### src/rtl/board_scanner.sv
// board_scanner: walks the 64 playing cells of a walled 10x10 board memory,
// streams each cell out over a valid/ready port and tallies the pieces.
// Ports:
//   clock, reset           - rising-edge clock, async active-low reset
//   start                  - begin a full-board scan (honoured only when idle)
//   addr_to_mem, rden      - board memory read port (data one cycle after rden)
//   data_fr_mem            - cell contents: 00 null, 01 black, 10 white, 11 wall
//   cell_valid/cell_ready  - handshake for cell_idx (row*8+col) and cell_data
//   black_count/white_count- running piece totals
//   busy, done             - scan in progress / one-cycle completion pulse
//   board_full, winner     - final-result flags, valid after done
//   bad_cell               - sticky: a playing cell read back as wall
module board_scanner #(
    parameter int BASE_ADDR  = 11,
    parameter int ROW_STRIDE = 10
) (
    input  logic       clock,
    input  logic       reset,
    input  logic       start,
    output logic [6:0] addr_to_mem,
    output logic       rden,
    input  logic [1:0] data_fr_mem,
    output logic       cell_valid,
    input  logic       cell_ready,
    output logic [5:0] cell_idx,
    output logic [1:0] cell_data,
    output logic [6:0] black_count,
    output logic [6:0] white_count,
    output logic       busy,
    output logic       done,
    output logic       board_full,
    output logic [1:0] winner,
    output logic       bad_cell
);

    typedef enum logic [2:0] {
        IDLE,
        ADDR,
        WAIT,
        EMIT,
        DONE
    } state_t;

    state_t     state;
    state_t     state_nxt;
    logic [5:0] idx;
    logic [5:0] idx_nxt;
    logic [6:0] addr_nxt;
    logic [6:0] total;
    logic       accept_start;

    // Row/column split of the index maps onto the bordered memory layout.
    assign addr_nxt = 7'(BASE_ADDR)
                    + 7'(idx_nxt[5:3]) * 7'(ROW_STRIDE)
                    + 7'(idx_nxt[2:0]);

    assign total        = black_count + white_count;
    assign accept_start = (state == IDLE) && start;

    always_comb begin
        state_nxt = state;
        idx_nxt   = idx;
        rden      = 1'b0;
        done      = 1'b0;
        busy      = 1'b1;
        unique case (state)
            IDLE: begin
                busy = 1'b0;
                if (start) begin
                    state_nxt = ADDR;
                    idx_nxt   = 6'd0;
                end
            end
            ADDR: begin
                rden      = 1'b1;
                state_nxt = WAIT;
            end
            WAIT: begin
                state_nxt = EMIT;
            end
            EMIT: begin
                if (cell_ready) begin
                    if (idx == 6'd63) begin
                        state_nxt = DONE;
                    end else begin
                        idx_nxt   = idx + 6'd1;
                        state_nxt = ADDR;
                    end
                end
            end
            DONE: begin
                done      = 1'b1;
                state_nxt = IDLE;
            end
            default: begin
                state_nxt = IDLE;
            end
        endcase
    end

    always_ff @(posedge clock or negedge reset) begin
        if (!reset) begin
            state       <= IDLE;
            idx         <= 6'd0;
            addr_to_mem <= 7'd0;
            cell_valid  <= 1'b0;
            cell_idx    <= 6'd0;
            cell_data   <= 2'b00;
            black_count <= 7'd0;
            white_count <= 7'd0;
            board_full  <= 1'b0;
            winner      <= 2'b00;
            bad_cell    <= 1'b0;
        end else begin
            state <= state_nxt;
            idx   <= idx_nxt;

            // Address is registered on entry to ADDR and held elsewhere.
            if (state_nxt == ADDR) begin
                addr_to_mem <= addr_nxt;
            end

            if (accept_start) begin
                black_count <= 7'd0;
                white_count <= 7'd0;
                bad_cell    <= 1'b0;
            end

            if (state == WAIT) begin
                cell_data  <= data_fr_mem;
                cell_idx   <= idx;
                cell_valid <= 1'b1;
                unique case (data_fr_mem)
                    2'b01:   black_count <= black_count + 7'd1;
                    2'b10:   white_count <= white_count + 7'd1;
                    2'b11:   bad_cell    <= 1'b1;
                    default: ;
                endcase
            end

            if (state == EMIT && cell_ready) begin
                cell_valid <= 1'b0;
            end

            // Counts are final once the last cell is handed off.
            if (state_nxt == DONE) begin
                board_full <= (total == 7'd64);
                if (black_count > white_count) begin
                    winner <= 2'b01;
                end else if (white_count > black_count) begin
                    winner <= 2'b10;
                end else begin
                    winner <= 2'b00;
                end
            end
        end
    end

endmodule

### config.mk
export PLATFORM = ihp-sg13g2
export DESIGN_NAME = board_scanner
export DESIGN_NICKNAME = d
export VERILOG_FILES = /design/src/rtl/board_scanner.sv
export SDC_FILE = /design/constraint.sdc
export NUM_CORES = 1
export LEC_CHECK = 0
export ABC_AREA = 1
export BUFFER_PORTS_ARGS = -buffer_cell sg13g2_buf_2
export CAP_MARGIN = 40
export CORE_MARGIN = 30
export CORE_UTILIZATION = 56
export CTS_CLUSTER_DIAMETER = 30
export DETAILED_ROUTE_END_ITERATION = 8
export PLACE_DENSITY = 0.82
export SETUP_SLACK_MARGIN = 0.2
export SLEW_MARGIN = 15
export SYNTH_ARGS = -nofsm -noshare
export SYNTH_HDL_FRONTEND = slang
export SYNTH_SLANG_ARGS = --single-unit
### constraint.sdc
create_clock -name clock -period 2.55 [get_ports clock]
set_clock_uncertainty 0.1 [all_clocks]
set_input_delay 0.1275 -clock clock [delete_from_list [all_inputs] [get_ports clock]]
set_output_delay 0.1275 -clock clock [all_outputs]
set_load 0.01 [all_outputs]
### ihp-sg13g2_excerpts/config.mk
# Excerpt of ihp-sg13g2/config.mk
# The design's config.mk overrides what is set with ?=.
export DONT_USE_CELLS += \
sg13g2_lgcp_1 \
sg13g2_sighold \
sg13g2_slgcp_1 \
sg13g2_dfrbp_2
export CORE_MARGIN ?= 17.5
export PLACE_DENSITY ?= 0.65
export MIN_ROUTING_LAYER    ?= Metal2
export MAX_ROUTING_LAYER    ?= Metal5
### ihp-sg13g2_excerpts/tech.lef
# Excerpt of ihp-sg13g2/lef/sg13g2_tech.lef
LAYER Metal2
  TYPE ROUTING ;
  DIRECTION VERTICAL ;
  PITCH 0.48 ;
  WIDTH 0.20 ;
END Metal2
LAYER Metal3
  TYPE ROUTING ;
  DIRECTION HORIZONTAL ;
  PITCH 0.42 ;
  WIDTH 0.20 ;
END Metal3
LAYER Metal4
  TYPE ROUTING ;
  DIRECTION VERTICAL ;
  PITCH 0.48 ;
  WIDTH 0.20 ;
END Metal4
LAYER Metal5
  TYPE ROUTING ;
  DIRECTION HORIZONTAL ;
  PITCH 0.42 ;
  WIDTH 0.20 ;
END Metal5
# Excerpt of ihp-sg13g2/lef/sg13g2_stdcell.lef
SITE CoreSite
  CLASS CORE ;
  SIZE 0.48 BY 3.78 ;
END CoreSite
### ihp-sg13g2_excerpts/setRC.tcl
# Excerpt of ihp-sg13g2/setRC.tcl
# Resistance in kohm and capacitance in pF, per um of wire. Final timing uses extracted values instead.
set_layer_rc -layer Metal2 -resistance 2.53519E-03 -capacitance 1.69121E-04
set_layer_rc -layer Metal3 -resistance 1.54329E-03 -capacitance 1.82832E-04
set_layer_rc -layer Metal4 -resistance 6.31424E-04 -capacitance 1.66454E-04
set_layer_rc -layer Metal5 -resistance 6.84051E-04 -capacitance 8.57431E-05
set_wire_rc -signal -resistance 2.07259E-03 -capacitance 1.73072E-04
set_wire_rc -clock -resistance 2.48603E-03 -capacitance 1.44812E-04
### ihp-sg13g2_excerpts/cells.lib
/* An excerpt, not the whole library; the values are those that the flow read. Cells: for some kinds
   of gate, the type with the most instances after synthesis. It also covers part of the worst setup
   path after layout. Some of that path's arcs have their delay table, in full. Other cells,
   attributes and tables are omitted. */
/* ihp-sg13g2/lib/sg13g2_stdcell_typ_1p20V_25C.lib */
library (sg13g2_stdcell_typ_1p20V_25C) {
  delay_model : table_lookup;
  capacitive_load_unit (1,pf);
  leakage_power_unit : "1pW";
  time_unit : "1ns";
  voltage_unit : "1V";
  input_threshold_pct_fall : 50;
  input_threshold_pct_rise : 50;
  nom_temperature : 25;
  nom_voltage : 1.2;
  output_threshold_pct_fall : 50;
  output_threshold_pct_rise : 50;
  slew_lower_threshold_pct_fall : 20;
  slew_lower_threshold_pct_rise : 20;
  slew_upper_threshold_pct_fall : 80;
  slew_upper_threshold_pct_rise : 80;
  operating_conditions (sg13g2_stdcell_typ_1p20V_25C) {
    process : 1;
    temperature : 25;
    voltage : 1.2;
  }
  lu_table_template (TIMING_DELAY_7x7ds1) {
    variable_1 : input_net_transition;
    variable_2 : total_output_net_capacitance;
  }
  cell (sg13g2_a21oi_1) {
    area : 9.072;
    pin (Y) {
      direction : "output";
      function : "!((A1*A2)+B1)";
      timing () {
        related_pin : "A1";
        timing_sense : negative_unate;
        timing_type : combinational;
        cell_rise (TIMING_DELAY_7x7ds1) {
          index_1 ("0.0186, 0.0966, 0.174, 0.3294, 0.6408, 1.263, 2.5074");
          index_2 ("0.001, 0.0234, 0.039, 0.0648, 0.108, 0.18, 0.3");
          values ( \
            "0.0469102, 0.178703, 0.268736, 0.417645, 0.666346, 1.08112, 1.77306", \
            "0.0726478, 0.211162, 0.301619, 0.450773, 0.700058, 1.11469, 1.80719", \
            "0.0867366, 0.238452, 0.33006, 0.479457, 0.728737, 1.14493, 1.8359", \
            "0.104241, 0.286579, 0.384197, 0.536899, 0.787412, 1.20277, 1.8944", \
            "0.123357, 0.362764, 0.476565, 0.644055, 0.90416, 1.32262, 2.015", \
            "0.142695, 0.469674, 0.613915, 0.814119, 1.10644, 1.5496, 2.25152", \
            "0.167298, 0.610371, 0.806202, 1.06678, 1.42268, 1.93598, 2.69387" \
          );
        }
      }
    }
    pin (A1) {
      direction : "input";
      capacitance : 0.00301392;
      rise_capacitance : 0.00298592;
      fall_capacitance : 0.00304192;
    }
    pin (A2) {
      direction : "input";
      capacitance : 0.00304949;
      rise_capacitance : 0.00309582;
      fall_capacitance : 0.00300316;
    }
    pin (B1) {
      direction : "input";
      capacitance : 0.00287829;
      rise_capacitance : 0.0029488;
      fall_capacitance : 0.00280779;
    }
  }
  cell (sg13g2_dfrbpq_1) {
    area : 48.9888;
    cell_leakage_power : 510.516;
    pin (Q) {
      direction : "output";
      function : "IQ";
    }
    pin (CLK) {
      direction : "input";
      capacitance : 0.00276968;
      rise_capacitance : 0.00296935;
      fall_capacitance : 0.00253673;
    }
    pin (D) {
      direction : "input";
      capacitance : 0.00141962;
      rise_capacitance : 0.00140953;
      fall_capacitance : 0.00142972;
    }
    pin (RESET_B) {
      direction : "input";
      capacitance : 0.00508666;
      rise_capacitance : 0.00509659;
      fall_capacitance : 0.00507838;
    }
    ff (IQ,IQN) {
      clear : "RESET_B'";
      clocked_on : "CLK";
      next_state : "D";
    }
  }
  cell (sg13g2_inv_1) {
    area : 5.4432;
    cell_leakage_power : 63.0032;
    pin (Y) {
      direction : "output";
      function : "!(A)";
    }
    pin (A) {
      direction : "input";
      capacitance : 0.00286745;
      rise_capacitance : 0.0029192;
      fall_capacitance : 0.00281571;
    }
  }
  cell (sg13g2_nand2_1) {
    area : 7.2576;
    cell_leakage_power : 81.2456;
    pin (Y) {
      direction : "output";
      function : "!(A*B)";
    }
    pin (A) {
      direction : "input";
      capacitance : 0.00288593;
      rise_capacitance : 0.00292764;
      fall_capacitance : 0.00284422;
    }
    pin (B) {
      direction : "input";
      capacitance : 0.00297812;
      rise_capacitance : 0.00309603;
      fall_capacitance : 0.0028602;
    }
  }
  cell (sg13g2_nand3_1) {
    area : 9.072;
    pin (Y) {
      direction : "output";
      function : "!(A*B*C)";
      timing () {
        related_pin : "C";
        timing_sense : negative_unate;
        timing_type : combinational;
        cell_fall (TIMING_DELAY_7x7ds1) {
          index_1 ("0.0186, 0.0966, 0.174, 0.3294, 0.6408, 1.263, 2.5074");
          index_2 ("0.001, 0.0234, 0.039, 0.0648, 0.108, 0.18, 0.3");
          values ( \
            "0.0571511, 0.192513, 0.285443, 0.439264, 0.696317, 1.12471, 1.839", \
            "0.0828929, 0.223763, 0.317191, 0.471129, 0.728545, 1.15743, 1.87152", \
            "0.099889, 0.250183, 0.344842, 0.499122, 0.756678, 1.18554, 1.8998", \
            "0.123249, 0.295429, 0.395541, 0.55316, 0.811579, 1.24064, 1.95658", \
            "0.153729, 0.37037, 0.482429, 0.65214, 0.919915, 1.35218, 2.06685", \
            "0.191117, 0.4857, 0.621321, 0.817591, 1.11162, 1.56554, 2.29138", \
            "0.248953, 0.650458, 0.832689, 1.07665, 1.42319, 1.93123, 2.70611" \
          );
        }
      }
    }
    pin (A) {
      direction : "input";
      capacitance : 0.00287977;
      rise_capacitance : 0.00291574;
      fall_capacitance : 0.0028438;
    }
    pin (B) {
      direction : "input";
      capacitance : 0.00300949;
      rise_capacitance : 0.00311491;
      fall_capacitance : 0.00290407;
    }
    pin (C) {
      direction : "input";
      capacitance : 0.00297917;
      rise_capacitance : 0.00310025;
      fall_capacitance : 0.00285809;
    }
  }
  cell (sg13g2_nor2_1) {
    area : 7.2576;
    cell_leakage_power : 82.9235;
    pin (Y) {
      direction : "output";
      function : "!(A+B)";
    }
    pin (A) {
      direction : "input";
      capacitance : 0.00304068;
      rise_capacitance : 0.00301218;
      fall_capacitance : 0.00306918;
    }
    pin (B) {
      direction : "input";
      capacitance : 0.00291906;
      rise_capacitance : 0.00299277;
      fall_capacitance : 0.00284534;
    }
  }
  cell (sg13g2_o21ai_1) {
    area : 9.072;
    cell_leakage_power : 126.64;
    pin (Y) {
      direction : "output";
      function : "!((A1+A2)*B1)";
    }
    pin (A1) {
      direction : "input";
      capacitance : 0.00337155;
      rise_capacitance : 0.00346418;
      fall_capacitance : 0.00327892;
    }
    pin (A2) {
      direction : "input";
      capacitance : 0.0033406;
      rise_capacitance : 0.00352754;
      fall_capacitance : 0.00315366;
    }
    pin (B1) {
      direction : "input";
      capacitance : 0.00320963;
      rise_capacitance : 0.00329962;
      fall_capacitance : 0.00311964;
    }
  }
}
* Word level (Yosys, flattened, before mapping)
Index checks and enable logic that the tools add are counted.
Word-level totals: flip-flop bits (word level) 43, input bits 6, word-level logic and storage cells 59
Cells by class: add/subtract/negate cells 6, $mul 1, order comparisons 2, eq/ne operators 11, muxes and demuxes 24, reduce and logical (&&, ||, !) cells 4
Operators with widths (count):
- $mux 7 | 6
- $mux 6 | 3
- $add 7x1->7 const B | 2
- $gt 7x7->1 | 2
- $pmux 3 s4 | 1
- $pmux 6 s2 | 1
- $mux 3 | 3
- $mux 1 | 8
- $add 4x7->7 const A | 1
- $add 7x3->7 | 1
- $add 7x7->7 | 1
- $eq 7x7->1 const B | 1
- $add 6x1->6 const B | 1
- $eq 3x1->1 const B | 2
- $eq 3x2->1 const B | 2
- $eq 3x3->1 const B | 2
- $eq 6x6->1 const B | 1
- $mul 3x3->6 const B | 1
- $eq 2x2->1 const B | 2
- $mux 2 | 2
- $logic_not 3->1 | 1
- $eq 2x1->1 const B | 1
- $logic_and 1x1->1 | 2
- $reduce_bool 2->1 | 1

* Logic depth before layout (Yosys ltp)
depth after elaboration 7, gate-level depth with buffers 18, gate-level depth less buffers 18

* Worst setup path after synthesis
No wires, ideal clock.
path kind flip-flop to flip-flop, start register state[2], end register addr_to_mem[5], setup time 0.117 ns, arrival 1.264 ns, required time 2.333 ns, setup slack 1.069 ns, cell stages (with the launch flop) 14, buffers on the path 1, clock period less this slack 1.481 ns, cells stage by stage dfrbpq_1 > nor2_2 > nand3_1 > buf_4 > nand3_1 > a21oi_2 > nand2_2 > nand2_1 > nor2_1 > o21ai_1 > nand3_1 > a21oi_1 > nand2_1 > nand2_1
Between the ends: word-level cells in the longest chain between the ends 5, elaborated cells on any way between the ends 12, those cells by class add/sub (2); mul (1); eq/ne (4); mux (4); reduce/logical (1)
Ends and longest elaborated chain:
- start: declaration | line 44 | state_t state;
- start signal: assignment | line 115 | state <= state_nxt;
- $eq 3x2->1 / $logic_not 3->1 (equally long branches) | line 66 | unique case (state)
- $pmux 6 s2 (*) | line 66
- net idx_nxt[4] | line 47 | logic [5:0] idx_nxt;
- $mul 3x3->6 (*) | line 54 | + 7'(idx_nxt[5:3]) * 7'(ROW_STRIDE)
- $add 4x7->7 (*) | line 54
- $add 7x3->7 (*) | line 55 | + 7'(idx_nxt[2:0]);
- end signal: assignment | line 120 | addr_to_mem <= addr_nxt;
- end: declaration | line 20 | output logic [6:0] addr_to_mem,
The timed path passes the listed nets; every way through them passes the cells marked *. A chain may end at the register's enable or synchronous reset.

* Final worst setup path
start register state[2], end register addr_to_mem[5]
Between the ends: word-level cells in the longest chain between the ends 5, elaborated cells on any way between the ends 12, those cells by class add/sub (2); mul (1); eq/ne (4); mux (4); reduce/logical (1)
Ends and longest elaborated chain (line):
- $eq 3x2->1 / $logic_not 3->1 (equally long branches) | 66
- $pmux 6 s2 | 66
- $mul 3x3->6 | 54
- $add 4x7->7 | 54
- $add 7x3->7 | 55
Parallel ways exist; a longest one is shown, timed or not.

* The excerpt's cells in the synthesized netlist
Cells by type:
- nand2_1 | count 50, area 362.9 µm²
- inv_1 | count 49, area 266.7 µm²
- dfrbpq_1 | count 43, area 2106.5 µm²
- o21ai_1 | count 24, area 217.7 µm²
- nor2_1 | count 23, area 166.9 µm²
- a21oi_1 | count 22, area 199.6 µm²
- nand3_1 | count 21, area 190.5 µm²
- other types (20) | count 70, area 841.8 µm²
- all cells | count 302, area 4352.7 µm²

* Slew, load and delay along the final worst setup path
Loads are pin plus wire capacitance. Wire resistance can move a delay away from a plain table lookup.
Launch: path kind flip-flop to flip-flop, launch clock arrival 0.2251 ns
Arcs:
- dfrbpq_1 | arc CLK to Q, edges rise to fall, input wire delay 0.0000 ns, slew at the input 0.0433 ns, fanout 6, load 0.0319 pF, cell delay 0.2398 ns, arrival at the output 0.4649 ns
- nor2_2 | arc B to Y, edges fall to rise, input wire delay 0.0004 ns, slew at the input 0.1033 ns, fanout 3, load 0.0169 pF, cell delay 0.1114 ns, arrival at the output 0.5767 ns
- nand3_1 | arc A to Y, edges rise to fall, input wire delay 0.0002 ns, slew at the input 0.0960 ns, fanout 7, load 0.0302 pF, cell delay 0.2576 ns, arrival at the output 0.8345 ns
- buf_1 | arc A to X, edges fall to fall, input wire delay 0.0003 ns, slew at the input 0.2643 ns, fanout 6, load 0.0243 pF, cell delay 0.1834 ns, arrival at the output 1.0182 ns
- nand3_1 | arc A to Y, edges fall to rise, input wire delay 0.0003 ns, slew at the input 0.0841 ns, fanout 2, load 0.0128 pF, cell delay 0.0875 ns, arrival at the output 1.1059 ns
- nand2_1 | arc B to Y, edges rise to fall, input wire delay 0.0001 ns, slew at the input 0.0818 ns, fanout 1, load 0.0037 pF, cell delay 0.0676 ns, arrival at the output 1.1736 ns
- nand2_1 | arc A to Y, edges fall to rise, input wire delay 0.0000 ns, slew at the input 0.0419 ns, fanout 2, load 0.0084 pF, cell delay 0.0522 ns, arrival at the output 1.2259 ns
- nand2_1 | arc A to Y, edges rise to fall, input wire delay 0.0000 ns, slew at the input 0.0485 ns, fanout 2, load 0.0087 pF, cell delay 0.0734 ns, arrival at the output 1.2994 ns
- nand2_1 | arc B to Y, edges fall to rise, input wire delay 0.0001 ns, slew at the input 0.0633 ns, fanout 2, load 0.0089 pF, cell delay 0.0672 ns, arrival at the output 1.3667 ns
- nor2_1 | arc B to Y, edges rise to fall, input wire delay 0.0001 ns, slew at the input 0.0550 ns, fanout 2, load 0.0073 pF, cell delay 0.0496 ns, arrival at the output 1.4164 ns
- o21ai_1 | arc A2 to Y, edges fall to rise, input wire delay 0.0000 ns, slew at the input 0.0424 ns, fanout 2, load 0.0086 pF, cell delay 0.1214 ns, arrival at the output 1.5378 ns
- nand3_1 | arc C to Y, edges rise to fall, input wire delay 0.0001 ns, slew at the input 0.1179 ns, fanout 4, load 0.0158 pF, cell delay 0.1822 ns, arrival at the output 1.7201 ns
- a21oi_1 | arc A1 to Y, edges fall to rise, input wire delay 0.0002 ns, slew at the input 0.1526 ns, fanout 2, load 0.0088 pF, cell delay 0.1343 ns, arrival at the output 1.8546 ns
- nand2_1 | arc B to Y, edges rise to fall, input wire delay 0.0000 ns, slew at the input 0.1016 ns, fanout 1, load 0.0034 pF, cell delay 0.0723 ns, arrival at the output 1.9269 ns
- nand2_1 | arc A to Y, edges fall to rise, input wire delay 0.0000 ns, slew at the input 0.0403 ns, fanout 1, load 0.0022 pF, cell delay 0.0325 ns, arrival at the output 1.9594 ns
End of the path: arrival 1.9594 ns, required time 2.5604 ns, setup slack 0.6010 ns

==> flow_summary.toml <==
[sta]
slew_headroom_pct = 86.2
clock.fmax_mhz = 513
drv_fanout = 0
finalHoldViolCount = 0
min_period_ns = 1.95
fin_crit_sh_pct = 76.4
worstMarginPinSlew_ns = 0.347
setup_tns_ns = 0
hold_ws_ns = 0.166
fin_ws_ns = 0.601
rsz0062_at_grt = "false"
slew_viol_final = 0
setup-violations-final = 0

[placed_design]
place_area_um2 = 4780
dp.cells = 351
hpwl_um = 6530
finalWeightedCongestion = 0.480
dp_slack_ns = 0.634
io_buffers = 42

[worst_setup_path]
cp.depth = 14
path_buf_inv = 1
reg2reg_depth = 14
r2r_start = "state[2]"
crit_path_top_delay_cell = "nand3_1"
worst_path_most_repeated_cell = "nand2_1"
reg2reg_slack_ns = 0.60
start_kind = "register"
cp_cell_sequence = "nor2_2 -> nand3_1 -> buf_1 -> nand3_1 -> nand2_1 -> nand2_1 -> nand2_1 -> nand2_1 -> nor2_1 -> o21ai_1 -> nand3_1 -> a21oi_1 -> nand2_1 -> nand2_1"
path_max_fanout = 7
worst-setup-path-type = "reg2reg"
worstSetupEndpointType = "register"
critPathRequiredTime_ns = 2.56
cp.arrival_ns = 1.96
r2r_end = "addr_to_mem[5]"
critPathTopFamily = "simple AND/OR/NAND/NOR gates"
critPathMaxStageDelay_ns = 0.26

[worst_hold_path]
min_path_type = "in2reg"
min_delay_worst_endpoint = "black_count[4]"
min_path_cells = 4
hold_start = "start"

[finish]
utilization_pct = 65.7
syn2layout_area_growth_pct = 15.3
final_nets = 373
fin_area_um2 = 5020
drive_above_1_share_pct = 21.6
diodes = 0
layout.cells.non_filler = 370
fillCellCount = 397

[logic_synthesis]
yosys.area.top_type = "dfrbpq_1"
yosysSeqAreaShare_pct = 48.4
synth_top_area_share_pct = 48.4
synth_most_common_cell = "nand2_1"
ys.flop_type = "dfrbpq_1"
synth.area.top_cells = "dfrbpq_1, nand2_1, inv_1"
ys_ff_latch = 43
netlist_area_um2 = 4350
ys_top_cells_by_count = "nand2_1, inv_1, dfrbpq_1"
syn-num-nets = 308
yosysWarningCount = 1
syn_avg_cell_area_um2 = 14.4
synth_cell_types = 27
netlist_instances = 302

[power]
p_total_mw = 2.33
leakage_nw = 189
vdd_drop_max_uv = 4380
p_per_area_nw_per_um2 = 465

[die]
die_w_um = 148
dieHeight_um = 148
tapCellCount = 0
core_um2 = 7640
io_pins = 43
start_util_pct = 57.0
rows = 23
fp.dieArea_um2 = 22000

[routing]
drt_iter0_drc = 174
dr.pass1.iters = 4
route.detailed.drc = 0
final_antenna_net_count = 0
route.metal4.wl_um = 301
post_drt_wl_per_cell_um = 21.7
vias = 2040
vias_per_cell = 5.51
wl_metal2_um = 4580
drt-total-wl_um = 8030
wl_metal3_um = 3160

[global_routing]
grt_overflow = 0
grt_use_total_pct = 5.10
grt_pass1_vias = 2057
grt_start_max_net_pins = 9
grt_pass1_wl_um = 12700
antenna_found_initial = 0

[cts]
clockBufferDepth = 2
clock_latency_ns = 0.23
clk_transition_reported_paths_ns = 0.05
clock_sinks = 43
cts_resized = 0
cts_root_buffer = "buf_4"
cts_buffers = 9
post-cts-setup-buffer-count = 0
ctsHtreeMaxLevel = 3
cts_tree = "built"
cts_hold_buf = 5

[flow_run]
max_cap_violations = 0

[outcome]
outcome = "finished clean"
[sequential cells by signal, indices dropped and copies added (netlist names)]
| name | flops |
|---|---|
| cell_idx | 6 |
| idx | 6 |
| black_count | 7 |
| bad_cell | 1 |
| cell_valid | 1 |
| board_full | 1 |
| winner | 2 |
| state | 3 |
| white_count | 7 |
| cell_data | 2 |
| addr_to_mem | 7 |
[worst max-delay path by stage]
stage | startpoint | end
floorplan | state[2] | addr_to_mem[5]
global placement | state[2] | addr_to_mem[4]
detailed placement | state[2] | addr_to_mem[5]
CTS | state[2] | addr_to_mem[5]
global route | state[2] | addr_to_mem[5]
finish | state[2] | addr_to_mem[5]
[cells in the final DEF (no fill, tap or decap), drive strengths merged, types with 2 or more instances in the layout]
cell / n
dfrbpq: 43
a22oi: 2
xnor2: 9
nor2b: 2
nor2: 35
nand4: 4
dlygate4sd3: 5
a21o: 3
a21oi: 23
xor2: 8
nor3: 7
nand3: 21
buf: 61
o21ai: 24
inv: 57
mux2: 2
nand2: 60
[tightest hold or removal path: cells and delay by family]
kind | cells | cell delay [ns]
buf+inv | 1 | 0.06
compound gates | 1 | 0.07
simple gates | 2 | 0.17
[final cells by class]
cell class | instances | area [um2] | share of cell area [%]
repair buffers | 57 | 535 | 10.7
multi-input cells | 204 | 1930 | 38.4
clock buffers | 9 | 131 | 2.60
flip-flops and latches | 43 | 2110 | 42.0
inverters | 52 | 292 | 5.82
clock inverters | 5 | 27.2 | 0.542
[cells by family (layout without fill, tap and decap cells)]
family / count (synthesis) / in the layout / share of synthesized area [%]
flip-flops: 43 / 43 / 48.4
AO/OA/AOI/OAI: 52 / 52 / 11.3
XOR/XNOR: 17 / 17 / 5.67
AND/OR/NAND/NOR: 133 / 133 / 26.4
buffers and inverters: 55 / 123 / 7.38
multiplexers: 2 / 2 / 0.834
[power breakdown]
part           internal [mW]  switching (mW)
Clock                  0.136           0.153
Combinational          0.319           0.468
Sequential              1.16          0.0908
Total                   1.62           0.712
[layer usage]
metal | vias to the layer above | share of wire [%] | GRT usage (%)
Metal2 | 857 | 57 | 13.8
Metal4 | 0 | 3.7 | 0
Metal5 | - | 0 | 0
Metal3 | 49 | 39 | 7.37
Metal1 | 1134 | - | -
Note: power is estimated with default switching activity, not from simulation.
